### src/rtl/cache_pkg.sv
// Shared types and address-field width helpers for the direct-mapped,
// write-through cache level.
package cache_pkg;

   typedef enum logic [2:0] {
      IDLE,
      LOOKUP,
      FILL_REQ,
      FILL_REL,
      WR_REQ,
      WR_REL,
      DONE
   } state_e;

   function automatic int off_w(input int block_words);
      return $clog2(block_words);
   endfunction

   function automatic int idx_w(input int num_lines);
      return $clog2(num_lines);
   endfunction

   function automatic int tag_w(input int addr_w, input int num_lines, input int block_words);
      return addr_w - idx_w(num_lines) - off_w(block_words);
   endfunction

   // Select/counter width that never collapses to zero bits.
   function automatic int sel_w(input int n);
      return (n > 1) ? $clog2(n) : 1;
   endfunction

endpackage

### src/rtl/cache_level_if.sv
// Upstream request/complete port plus the downstream port of the same
// protocol, bundled so the cache sees one slave view and the environment one master view.
interface cache_level_if #(
   parameter int ADDR_W = 16,
   parameter int DATA_W = 32
);
   logic [ADDR_W-1:0] addr;
   logic              enable;
   logic              write;
   logic [DATA_W-1:0] dataIn;
   logic              requestComplete;
   logic [DATA_W-1:0] dataOut;

   logic [ADDR_W-1:0] memAddr;
   logic              memEnable;
   logic              memWrite;
   logic [DATA_W-1:0] memDataIn;
   logic              memComplete;
   logic [DATA_W-1:0] memDataOut;

   modport slave (
      input  addr, enable, write, dataIn, memComplete, memDataOut,
      output requestComplete, dataOut, memAddr, memEnable, memWrite, memDataIn
   );

   modport master (
      output addr, enable, write, dataIn, memComplete, memDataOut,
      input  requestComplete, dataOut, memAddr, memEnable, memWrite, memDataIn
   );
endinterface

### src/rtl/cache_line_store.sv
// Valid bits, tag array and data array of the cache: one combinational lookup
// port, one word write port and a strobe that validates a line with its tag.
module cache_line_store #(
   parameter int DATA_W      = 32,
   parameter int NUM_LINES   = 16,
   parameter int BLOCK_WORDS = 4,
   parameter int TAG_W       = 10,
   parameter int IDX_W       = 4,
   parameter int WSEL_W      = 2
) (
   input  logic              clock,
   input  logic              reset,
   input  logic [IDX_W-1:0]  rd_idx_i,
   input  logic [WSEL_W-1:0] rd_off_i,
   output logic              rd_valid_o,
   output logic [TAG_W-1:0]  rd_tag_o,
   output logic [DATA_W-1:0] rd_data_o,
   input  logic              wr_en_i,
   input  logic [IDX_W-1:0]  wr_idx_i,
   input  logic [WSEL_W-1:0] wr_off_i,
   input  logic [DATA_W-1:0] wr_data_i,
   input  logic              val_en_i,
   input  logic [IDX_W-1:0]  val_idx_i,
   input  logic [TAG_W-1:0]  val_tag_i
);

   logic [NUM_LINES-1:0] valid_q;
   logic [TAG_W-1:0]     tag_q  [NUM_LINES];
   logic [DATA_W-1:0]    data_q [NUM_LINES][BLOCK_WORDS];

   always_ff @(posedge clock) begin
      if (!reset) begin
         valid_q <= '0;
      end else if (val_en_i) begin
         valid_q[val_idx_i] <= 1'b1;
      end
   end

   // Tags and data carry no reset; valid_q alone decides whether they mean anything.
   always_ff @(posedge clock) begin
      if (val_en_i) begin
         tag_q[val_idx_i] <= val_tag_i;
      end
   end

   always_ff @(posedge clock) begin
      if (wr_en_i) begin
         data_q[wr_idx_i][wr_off_i] <= wr_data_i;
      end
   end

   assign rd_valid_o = valid_q[rd_idx_i];
   assign rd_tag_o   = tag_q[rd_idx_i];
   assign rd_data_o  = data_q[rd_idx_i][rd_off_i];

endmodule

### src/rtl/cache_level.sv
// One direct-mapped, write-through, no-write-allocate cache level: responder
// upstream, initiator of the same 4-phase handshake downstream.
module cache_level
   import cache_pkg::*;
#(
   parameter int ADDR_W      = 16,
   parameter int DATA_W      = 32,
   parameter int NUM_LINES   = 16,
   parameter int BLOCK_WORDS = 4,
   parameter int HIT_DELAY   = 1
) (
   input  logic         clock,
   input  logic         reset,
   cache_level_if.slave bus
);

   localparam int OFF_W  = off_w(BLOCK_WORDS);
   localparam int IDX_W  = idx_w(NUM_LINES);
   localparam int TAG_W  = tag_w(ADDR_W, NUM_LINES, BLOCK_WORDS);
   localparam int WSEL_W = sel_w(BLOCK_WORDS);
   localparam int DLY_W  = sel_w(HIT_DELAY);

   localparam logic [WSEL_W-1:0] LAST_WORD = WSEL_W'(BLOCK_WORDS - 1);
   localparam logic [DLY_W-1:0]  DLY_LOAD  = DLY_W'(HIT_DELAY - 1);
   localparam logic [ADDR_W-1:0] OFF_MASK  = ADDR_W'(BLOCK_WORDS - 1);

   state_e            state_q, state_d;
   logic [DLY_W-1:0]  cnt_q, cnt_d;
   logic [WSEL_W-1:0] wcnt_q, wcnt_d;
   logic              hit_q, hit_d;
   logic [ADDR_W-1:0] addr_q, addr_d;
   logic              write_q, write_d;
   logic [DATA_W-1:0] wdata_q, wdata_d;
   logic              req_cpl_q, req_cpl_d;
   logic [DATA_W-1:0] data_out_q, data_out_d;
   logic [ADDR_W-1:0] mem_addr_q, mem_addr_d;
   logic              mem_en_q, mem_en_d;
   logic              mem_wr_q, mem_wr_d;
   logic [DATA_W-1:0] mem_wdata_q, mem_wdata_d;

   logic [WSEL_W-1:0] off;
   logic [IDX_W-1:0]  idx;
   logic [TAG_W-1:0]  tag;
   logic [ADDR_W-1:0] line_base;
   logic [WSEL_W-1:0] wcnt_nx;

   logic              rd_valid;
   logic [TAG_W-1:0]  rd_tag;
   logic [DATA_W-1:0] rd_data;
   logic              hit;
   logic              st_wr_en;
   logic [WSEL_W-1:0] st_wr_off;
   logic [DATA_W-1:0] st_wr_data;
   logic              st_val_en;

   assign off       = WSEL_W'(addr_q & OFF_MASK);
   assign idx       = IDX_W'(addr_q >> OFF_W);
   assign tag       = TAG_W'(addr_q >> (OFF_W + IDX_W));
   assign line_base = addr_q & ~OFF_MASK;
   assign wcnt_nx   = wcnt_q + WSEL_W'(1);
   assign hit       = rd_valid && (rd_tag == tag);

   cache_line_store #(
      .DATA_W     (DATA_W),
      .NUM_LINES  (NUM_LINES),
      .BLOCK_WORDS(BLOCK_WORDS),
      .TAG_W      (TAG_W),
      .IDX_W      (IDX_W),
      .WSEL_W     (WSEL_W)
   ) u_store (
      .clock     (clock),
      .reset     (reset),
      .rd_idx_i  (idx),
      .rd_off_i  (off),
      .rd_valid_o(rd_valid),
      .rd_tag_o  (rd_tag),
      .rd_data_o (rd_data),
      .wr_en_i   (st_wr_en),
      .wr_idx_i  (idx),
      .wr_off_i  (st_wr_off),
      .wr_data_i (st_wr_data),
      .val_en_i  (st_val_en),
      .val_idx_i (idx),
      .val_tag_i (tag)
   );

   always_comb begin
      state_d     = state_q;
      cnt_d       = cnt_q;
      wcnt_d      = wcnt_q;
      hit_d       = hit_q;
      addr_d      = addr_q;
      write_d     = write_q;
      wdata_d     = wdata_q;
      req_cpl_d   = req_cpl_q;
      data_out_d  = data_out_q;
      mem_addr_d  = mem_addr_q;
      mem_en_d    = mem_en_q;
      mem_wr_d    = mem_wr_q;
      mem_wdata_d = mem_wdata_q;
      st_wr_en    = 1'b0;
      st_wr_off   = off;
      st_wr_data  = wdata_q;
      st_val_en   = 1'b0;

      case (state_q)
         IDLE: begin
            if (bus.enable) begin
               addr_d  = bus.addr;
               write_d = bus.write;
               wdata_d = bus.dataIn;
               cnt_d   = DLY_LOAD;
               state_d = LOOKUP;
            end
         end
         LOOKUP: begin
            if (cnt_q != '0) begin
               cnt_d = cnt_q - DLY_W'(1);
            end else if (write_q) begin
               // Hit status is frozen here so the line is updated only once memory accepts the write.
               hit_d       = hit;
               mem_en_d    = 1'b1;
               mem_wr_d    = 1'b1;
               mem_addr_d  = addr_q;
               mem_wdata_d = wdata_q;
               state_d     = WR_REQ;
            end else if (hit) begin
               data_out_d = rd_data;
               req_cpl_d  = 1'b1;
               state_d    = DONE;
            end else begin
               wcnt_d     = '0;
               mem_en_d   = 1'b1;
               mem_wr_d   = 1'b0;
               mem_addr_d = line_base;
               state_d    = FILL_REQ;
            end
         end
         FILL_REQ: begin
            if (bus.memComplete) begin
               st_wr_en   = 1'b1;
               st_wr_off  = wcnt_q;
               st_wr_data = bus.memDataOut;
               mem_en_d   = 1'b0;
               state_d    = FILL_REL;
            end
         end
         FILL_REL: begin
            if (!bus.memComplete) begin
               if (wcnt_q == LAST_WORD) begin
                  st_val_en  = 1'b1;
                  data_out_d = rd_data;
                  req_cpl_d  = 1'b1;
                  state_d    = DONE;
               end else begin
                  wcnt_d     = wcnt_nx;
                  mem_en_d   = 1'b1;
                  mem_addr_d = line_base | ADDR_W'(wcnt_nx);
                  state_d    = FILL_REQ;
               end
            end
         end
         WR_REQ: begin
            if (bus.memComplete) begin
               st_wr_en = hit_q;
               mem_en_d = 1'b0;
               mem_wr_d = 1'b0;
               state_d  = WR_REL;
            end
         end
         WR_REL: begin
            if (!bus.memComplete) begin
               req_cpl_d = 1'b1;
               state_d   = DONE;
            end
         end
         DONE: begin
            if (!bus.enable) begin
               req_cpl_d = 1'b0;
               state_d   = IDLE;
            end
         end
         default: state_d = IDLE;
      endcase
   end

   always_ff @(posedge clock) begin
      if (!reset) begin
         state_q     <= IDLE;
         cnt_q       <= '0;
         wcnt_q      <= '0;
         hit_q       <= 1'b0;
         req_cpl_q   <= 1'b0;
         data_out_q  <= '0;
         mem_addr_q  <= '0;
         mem_en_q    <= 1'b0;
         mem_wr_q    <= 1'b0;
         mem_wdata_q <= '0;
      end else begin
         state_q     <= state_d;
         cnt_q       <= cnt_d;
         wcnt_q      <= wcnt_d;
         hit_q       <= hit_d;
         req_cpl_q   <= req_cpl_d;
         data_out_q  <= data_out_d;
         mem_addr_q  <= mem_addr_d;
         mem_en_q    <= mem_en_d;
         mem_wr_q    <= mem_wr_d;
         mem_wdata_q <= mem_wdata_d;
      end
   end

   // Request fields are only meaningful after acceptance, so they skip reset.
   always_ff @(posedge clock) begin
      addr_q  <= addr_d;
      write_q <= write_d;
      wdata_q <= wdata_d;
   end

   assign bus.requestComplete = req_cpl_q;
   assign bus.dataOut         = data_out_q;
   assign bus.memAddr         = mem_addr_q;
   assign bus.memEnable       = mem_en_q;
   assign bus.memWrite        = mem_wr_q;
   assign bus.memDataIn       = mem_wdata_q;

endmodule

### src/flat_wrapper.sv
// flat-port wrapper written by rule: the top's interface ports become plain ports
module cache_level_flat import cache_pkg::*;
#(
   parameter int ADDR_W      = 16,
   parameter int DATA_W      = 32,
   parameter int NUM_LINES   = 16,
   parameter int BLOCK_WORDS = 4,
   parameter int HIT_DELAY   = 1
)
  (clock, reset, bus_addr, bus_enable, bus_write, bus_dataIn, bus_memComplete, bus_memDataOut, bus_requestComplete, bus_dataOut, bus_memAddr, bus_memEnable, bus_memWrite, bus_memDataIn);
  cache_level_if #(.ADDR_W(ADDR_W), .DATA_W(DATA_W)) bus_i ();
  input  logic clock;
  input  logic reset;
  input wire logic [$bits(bus_i.addr)-1:0] bus_addr;
  input wire logic [$bits(bus_i.enable)-1:0] bus_enable;
  input wire logic [$bits(bus_i.write)-1:0] bus_write;
  input wire logic [$bits(bus_i.dataIn)-1:0] bus_dataIn;
  input wire logic [$bits(bus_i.memComplete)-1:0] bus_memComplete;
  input wire logic [$bits(bus_i.memDataOut)-1:0] bus_memDataOut;
  output wire logic [$bits(bus_i.requestComplete)-1:0] bus_requestComplete;
  output wire logic [$bits(bus_i.dataOut)-1:0] bus_dataOut;
  output wire logic [$bits(bus_i.memAddr)-1:0] bus_memAddr;
  output wire logic [$bits(bus_i.memEnable)-1:0] bus_memEnable;
  output wire logic [$bits(bus_i.memWrite)-1:0] bus_memWrite;
  output wire logic [$bits(bus_i.memDataIn)-1:0] bus_memDataIn;
  assign bus_i.addr = bus_addr;
  assign bus_i.enable = bus_enable;
  assign bus_i.write = bus_write;
  assign bus_i.dataIn = bus_dataIn;
  assign bus_i.memComplete = bus_memComplete;
  assign bus_i.memDataOut = bus_memDataOut;
  assign bus_requestComplete = bus_i.requestComplete;
  assign bus_dataOut = bus_i.dataOut;
  assign bus_memAddr = bus_i.memAddr;
  assign bus_memEnable = bus_i.memEnable;
  assign bus_memWrite = bus_i.memWrite;
  assign bus_memDataIn = bus_i.memDataIn;
  cache_level #(.ADDR_W(ADDR_W), .DATA_W(DATA_W), .NUM_LINES(NUM_LINES), .BLOCK_WORDS(BLOCK_WORDS), .HIT_DELAY(HIT_DELAY)) u_core (.clock(clock), .reset(reset), .bus(bus_i));
endmodule
### config.mk
export PLATFORM = ihp-sg13g2
export DESIGN_NAME = cache_level_flat
export DESIGN_NICKNAME = d
export VERILOG_FILES = /design/src/rtl/cache_pkg.sv /design/src/rtl/cache_level_if.sv /design/src/rtl/cache_line_store.sv /design/src/rtl/cache_level.sv /design/src/flat_wrapper.sv
export SDC_FILE = /design/constraint.sdc
export NUM_CORES = 2
export LEC_CHECK = 0
export BUFFER_PORTS_ARGS = -buffer_cell sg13g2_buf_2
export CELL_PAD_IN_SITES_DETAIL_PLACEMENT = 0
export CELL_PAD_IN_SITES_GLOBAL_PLACEMENT = 2
export CORE_ASPECT_RATIO = 0.8
export CORE_UTILIZATION = 53
export CTS_CLUSTER_DIAMETER = 100
export DETAILED_ROUTE_END_ITERATION = 10
export PLACE_DENSITY_LB_ADDON = 0.1
export SLEW_MARGIN = 20
export SYNTH_ARGS = -nofsm -noshare
export SYNTH_HDL_FRONTEND = slang
export SYNTH_HIERARCHICAL = 1
export SYNTH_SLANG_ARGS = --single-unit
export TNS_END_PERCENT = 50
### constraint.sdc
create_clock -name clock -period 3.3 [get_ports clock]
set_input_delay 0.66 -clock clock [delete_from_list [all_inputs] [get_ports clock]]
set_output_delay 0.66 -clock clock [all_outputs]
set_load 0.005 [all_outputs]
Word-level counts from Yosys, hierarchy flattened. Memory sizes are Yosys's and may differ from the RTL's. A register that Yosys moved wholly into a read port is not among the register bits. Cells that the tools add are included.

$add $sub $neg: 2. $mul: 0. Divide/modulo/power cells: 0. Order comparisons: 5. Eq/ne operators: 22. Shift operators: 0. Muxes and demuxes: 76. Bitwise operators: 5. Reduce and logical (&&, ||, !) cells: 20.

Operator list (count): two-way mux 32 bit (10); two-way mux 128 bit (1); two-way mux 16 bit (5); binary-select mux 32 bit (select 2 bit) (1); demux 32 bit (select 2 bit) (1); one-hot mux 32 bit (2 select lines) (1); one-hot mux 16 bit (2 select lines) (1); two-way mux 3 bit (10); two-way mux 1 bit (28); one-hot mux 3 bit (7 select lines) (1); inequality test 2 bit (second input constant) (10); AND reduction 6 bit (3); OR 16 bit (1); OR 16 x 2 -> 16 bit (1); two-way mux 2 bit (7); == test 10 bit (1); == test 3 bit (second input constant) (3); two-way mux 4 bit (2); AND reduction 8 bit (1); AND reduction 7 bit (1); == test 3 x 2 -> 1 bit (second input constant) (2); greater-or-equal comparator 3 bit (second input constant) (2); inequality test 2 x 1 -> 1 bit (second input constant) (3); inverter 2 -> 3 bit (2); 25 further kinds (32).

Register bits after elaboration: 155. Latch bits: 0. Memory bits (writable): 2208. Memory bits (read-only): 0. Input port bits: 85. Output and inout port bits: 83. Word-level logic and storage cells: 146. Memories kept: 2.

Memory list: u_core.u_store.data_q (words 16, width 128, rd ports 1, clocked after memory_dff 1, wr ports 1, RTL line cache_line_store.sv:29) `logic [DATA_W-1:0] data_q [NUM_LINES][BLOCK_WORDS];`; u_core.u_store.tag_q (words 16, width 10, rd ports 1, clocked after memory_dff 1, wr ports 1, RTL line cache_line_store.sv:28) `logic [TAG_W-1:0] tag_q [NUM_LINES];`.

Longest topological paths before layout.
Depth after elaboration: 8. Depth in mapped cells: 16. Depth with buffers taken out: 9.

By module. The synthesis kept the hierarchy.

Modules (own cells, without submodules): cache_line_store (instances 1, cells an instance 6369, area an instance 189951.9 um^2, seq. area each 108951.1 um^2); cache_level (instances 1, cells an instance 576, area an instance 12372.4 um^2, seq. area each 6760.5 um^2).

Least setup slack after synthesis. OpenSTA, ideal clock, no wires.

Kind: input to register. Start point: input port bus_memComplete. End point: memory u_core/u_store/data_q[2][33] in the netlist's numbering. Library setup time: 0.122 ns. Arrival time: 2.209 ns. Required time: 3.178 ns. Setup slack: 0.968 ns. Stages: 14. Path buffers: 8. Path through: buf_1 > nand2b_1 > nor2_1 > buf_2 > buf_2 > mux2_1 > buf_2 > nand3b_1 > buf_4 > buf_4 > nor2_1 > buf_2 > buf_8 > mux2_1.

Cells in the longest elaborated chain, start to end: 8. Elaborated cells between the ends (all ways): 15. Those cells by class: order compare (2); mux (11); bitwise (1); reduce/logical (1).

RTL lines: start, declared (RTL line flat_wrapper.sv:18) `input wire logic [$bits(bus_i.memComplete)-1:0] bus_memComplete;`; two-way mux 2 bit * (RTL line cache_level.sv:140) `if (bus.memComplete) begin`; two-way mux 2 bit * (RTL line cache_level.sv:106) `case (state_q)`; net u_core.st_wr_off[0] (RTL line cache_level.sv:52) `logic [WSEL_W-1:0] st_wr_off;`; inverter 2 -> 3 bit (not written as such) * (RTL line cache_line_store.sv:48) `data_q[wr_idx_i][wr_off_i] <= wr_data_i;`; greater-or-equal comparator 3 bit (not written as such) / less-than comparator 3 x 1 -> 1 bit (equally long branches) (RTL line cache_line_store.sv:48); logical AND 1 bit (not written as such) (RTL line cache_line_store.sv:48); two-way mux 32 bit (not written as such) (RTL line cache_line_store.sv:48); demux 32 bit (select 2 bit) * (RTL line cache_line_store.sv:48); two-way mux 128 bit (not written as such) * (RTL line cache_line_store.sv:48); end, declared (RTL line cache_line_store.sv:29).

Mark *: on every way through the listed nets, which the timed path passes. The rest lies on a longest branch.

Worst setup path after layout.
Start point: register u_core.addr_q[4]. End point: register u_core.data_out_q[23], in the netlist u_core/bus.dataOut[23].

Cells in the longest elaborated chain, start to end: 5.

RTL lines: start, declared (RTL line cache_level.sv:31) `logic [ADDR_W-1:0] addr_q, addr_d;`; start signal, assigned (RTL line cache_level.sv:215) `addr_q <= addr_d;`; binary-select mux 1 bit (select 4 bit) (RTL line cache_line_store.sv:52) `assign rd_valid_o = valid_q[rd_idx_i];`; two-way mux 1 bit (not written as such) (RTL line cache_line_store.sv:52); logical AND 1 bit (RTL line cache_level.sv:61) `assign hit = rd_valid && (rd_tag == tag);`; inequality test 2 x 1 -> 1 bit (no source line); AND reduction 6 bit (no source line); end signal, assigned (RTL line cache_level.sv:205) `data_out_q <= data_out_d;`; end, declared (RTL line cache_level.sv:35) `logic [DATA_W-1:0] data_out_q, data_out_d;`.

No other way between the ends. The select of a mux whose other input is x is not followed. A chain may end at the register's enable or synchronous reset.

==> impl_metrics.ini <==
[synthesis]
synth.distinct_cells = 37
synthCells = 6945
yosys_warnings = 5
synth.cell_area_um2 = 202000
synth-seq-cells = 2362
synth_area_per_cell_um2 = 29.1
ys_seq_area_share_pct = 57.2

[worst_setup_path]
path_delay_family = buffers and inverters
crit_path_max_incr_delay_ns = 0.61
cp_num_buf_inv = 4
cp.arrival_ns = 3.37
cp-end-kind = register
critPathLaunchType = register
critPathMostFrequentCell = buf_2
path_class = register to register
path_cells = buf_2 -> buf_1 -> buf_2 -> buf_2 -> mux4_1 -> mux2_1 -> nand2_1 -> o21ai_1 -> nand2_1 -> a221oi_1 -> and2_1 -> mux2_1
worstPathRequired_ns = 3.64
worst-path-max-fanout = 8
cp_slowest_cell = a221oi_1

[floorplanning]
dieWidth_um = 726
die_area_um2 = 426000
rows = 145
initial_core_util_pct = 53.5
die_y_um = 588
well_tap_count = 0
coreArea_um2 = 378000
ioPinCount = 168

[routing]
num_vias = 62500
firstDrtPassIters = 5
routed_wl_um = 424000
avgRoutedWirePerCell_um = 41.3
viasPerCell = 6.09
post-route-drc-count = 0
drt_iter0_markers = 2940
drtAntennaViolNets = 0

[final_layout]
syn2layout_area_growth_pct = 17.6
fin_util_pct = 62.9
fin_cells = 10300
final_nets = 10300
final_cell_mix = mux2_1, dfrbpq_1, tiehi, buf_1, mux4_1
final_common_cell = mux2_1
drive_above_1_share_pct = 9.47
n_fill_cell = 16900

[clock_tree]
clk_latency_ns = 0.46
cts_buffers = 377
clock-root-buffer = buf_16
cts_sinks = 2362
clk_pin_slew_ns = 0.02
cts_setup_buffers = 0
cts.path.max_buffers = 4
tritoncts = done
h-tree-depth = 6

[global_routing]
grt_usage_pct = 12.5
grt_max_degree = 17
grt_pass1_wl_um = 602000
antenna_found_initial = 10
grt_overflow = 0
first_global_vias = 69300

[sta]
final_hold_viol_count = 0
fin_crit_ns = 3.04
relSlewSlack_pct = 71.2
skew_ns = 0.0102
setup_violations = 0
rsz0062_at_grt = no
drv_fanout = 2
worst_hold_slack_ns = 0.305
finalSetupTns_ns = 0
drv_slew = 0
fmax_ghz = 0.329
worst_pin_slew_ns = 0.723
min_period_over_period_pct = 92.1

[power_and_ir_drop]
power_frac_clock_pct = 28.0
switchingPower_w = 0.0213
powerDensity_nw_per_um2 = 400
p_int_w = 0.0739
power.leakage_nw = 10500
p_sw_share_pct = 22.4
combPwrFrac_pct = 24.9
irDropWorstVdd_mv = 12.1
seqPwrFrac_pct = 47.1
finalPower_w = 0.0952

[status]
status = complete, but fails checks
violations = fanout limit

[placed_design]
dp_hpwl_um = 320000
place_inst = 9864
globalplace.congestion = 0.458
io_buffers = 167

[min_path]
hold_path.class = register to register

[flow_run]
drv_cap = 0
==> worst min-delay path: cells and delay by family (launching register included) <==
kind,cells,cell delay (ns)
AND/OR/NAND/NOR,1,0.04
AO/OA/AOI/OAI,1,0.04
flip-flops,1,0.18
==> synth_stat cells <==
| cell type | count | area, µm² |
|---|---|---|
| a21o_1 | 10 | 127 |
| a21oi_1 | 57 | 517 |
| a21oi_2 | 1 | 14.5 |
| a221oi_1 | 14 | 203 |
| a22oi_1 | 34 | 369 |
| and2_1 | 137 | 1240 |
| buf_1 | 310 | 2250 |
| buf_16 | 8 | 363 |
| buf_2 | 103 | 934 |
| buf_4 | 128 | 1860 |
| buf_8 | 266 | 6270 |
| dfrbpq_1 | 2362 | 116000 |
| inv_1 | 28 | 152 |
| inv_2 | 2 | 14.5 |
| mux2_1 | 2424 | 44000 |
| mux2_2 | 3 | 59.9 |
| mux4_1 | 648 | 24700 |
| nand2_1 | 50 | 363 |
| nand2_2 | 9 | 98.0 |
| nand2b_1 | 32 | 290 |
| nand3_1 | 30 | 272 |
| nand3b_1 | 4 | 50.8 |
| nand4_1 | 6 | 65.3 |
| nor2_1 | 135 | 980 |
| nor2_2 | 8 | 87.1 |
| nor2b_1 | 27 | 245 |
| nor2b_2 | 2 | 25.4 |
| nor3_1 | 11 | 99.8 |
| nor3_2 | 2 | 32.7 |
| nor4_1 | 12 | 131 |
| o21ai_1 | 57 | 517 |
| or2_1 | 8 | 72.6 |
| or3_2 | 1 | 14.5 |
| or4_1 | 1 | 14.5 |
| tiehi | 2 | 14.5 |
| xnor2_1 | 12 | 174 |
| xor2_1 | 1 | 14.5 |
==> state kept, by name, summed over array words and instances (netlist names) <==
| signal | flops |
|---|---|
| u_core/addr_q | 16 |
| u_core/bus.dataOut | 32 |
| u_core/bus.memAddr | 16 |
| u_core/bus.memDataIn | 32 |
| u_core/bus.memEnable | 1 |
| u_core/bus.memWrite | 1 |
| u_core/bus.requestComplete | 1 |
| u_core/hit_q | 1 |
| u_core/state_q | 3 |
| u_core/u_store/data_q | 2048 |
| u_core/u_store/tag_q | 160 |
| u_core/u_store/valid_q | 16 |
| u_core/wcnt_q | 2 |
| u_core/wdata_q | 32 |
| u_core/write_q | 1 |
==> cell families after synthesis <==
family	Yosys count	share of synthesized area, %
simple gates	475	2.02
compound gates	173	0.864
xor+xnor	13	0.0933
other cells	2	0.00717
buf+inv	845	5.86
mux	3075	34.0
flops	2362	57.2
==> worst paths after layout <==
kind,start,to,slack [ns],depth (start not counted)
worst max register to register,u_core/addr_q[4],u_core/bus.dataOut[23],0.26,12
worst max-delay path,u_core/addr_q[4],u_core/bus.dataOut[23],0.26,12
worst min register to register,u_core/bus.requestComplete,u_core/bus.requestComplete,0.31,2
worst min-delay path,u_core/bus.requestComplete,u_core/bus.requestComplete,0.31,2
==> timing repair <==
action,4_1_cts,5_1_grt
hold buffers,0,0
gates resized for setup,0,1
setup endpoints to repair,0,1
==> metrics by stage <==
step	area (µm²)	setup WS (ns)
floorplan	219000	0.968
global placement	220000	0.139
detailed placement	220000	0.121
CTS	238000	0.188
global route	238000	0.0833
finish	238000	0.262
==> final cells by class <==
cell class	count	area, µm²	area share, %
clock buffers	402	18200	7.66
inverters	30	167	0.0702
repair buffers	1374	11900	5.00
diodes	4	21.8	0.00915
flip-flops and latches	2362	116000	48.6
multi-input cells	3736	74800	31.4
tie cells	2362	17100	7.21
==> metal layers <==
layer	GRT usage [%]	routed length, µm	vias up
Metal3	22.1	203000	680
Metal1	-	-	32300
Metal5	0.00237	32	-
Metal4	0.163	6590	7
Metal2	27.9	214000	29600
==> power by group through the flow <==
stage	sequential, W	combinational (W)	clock (W)
detailed placement	0.0452	0.0237	0
floorplan	0.0446	0.0183	0
global route	0.0451	0.0252	0.0277
CTS	0.0449	0.0238	0.0267
finish	0.0449	0.0237	0.0266
global placement	0.0451	0.0235	0
(Power assumes the default switching activity.)
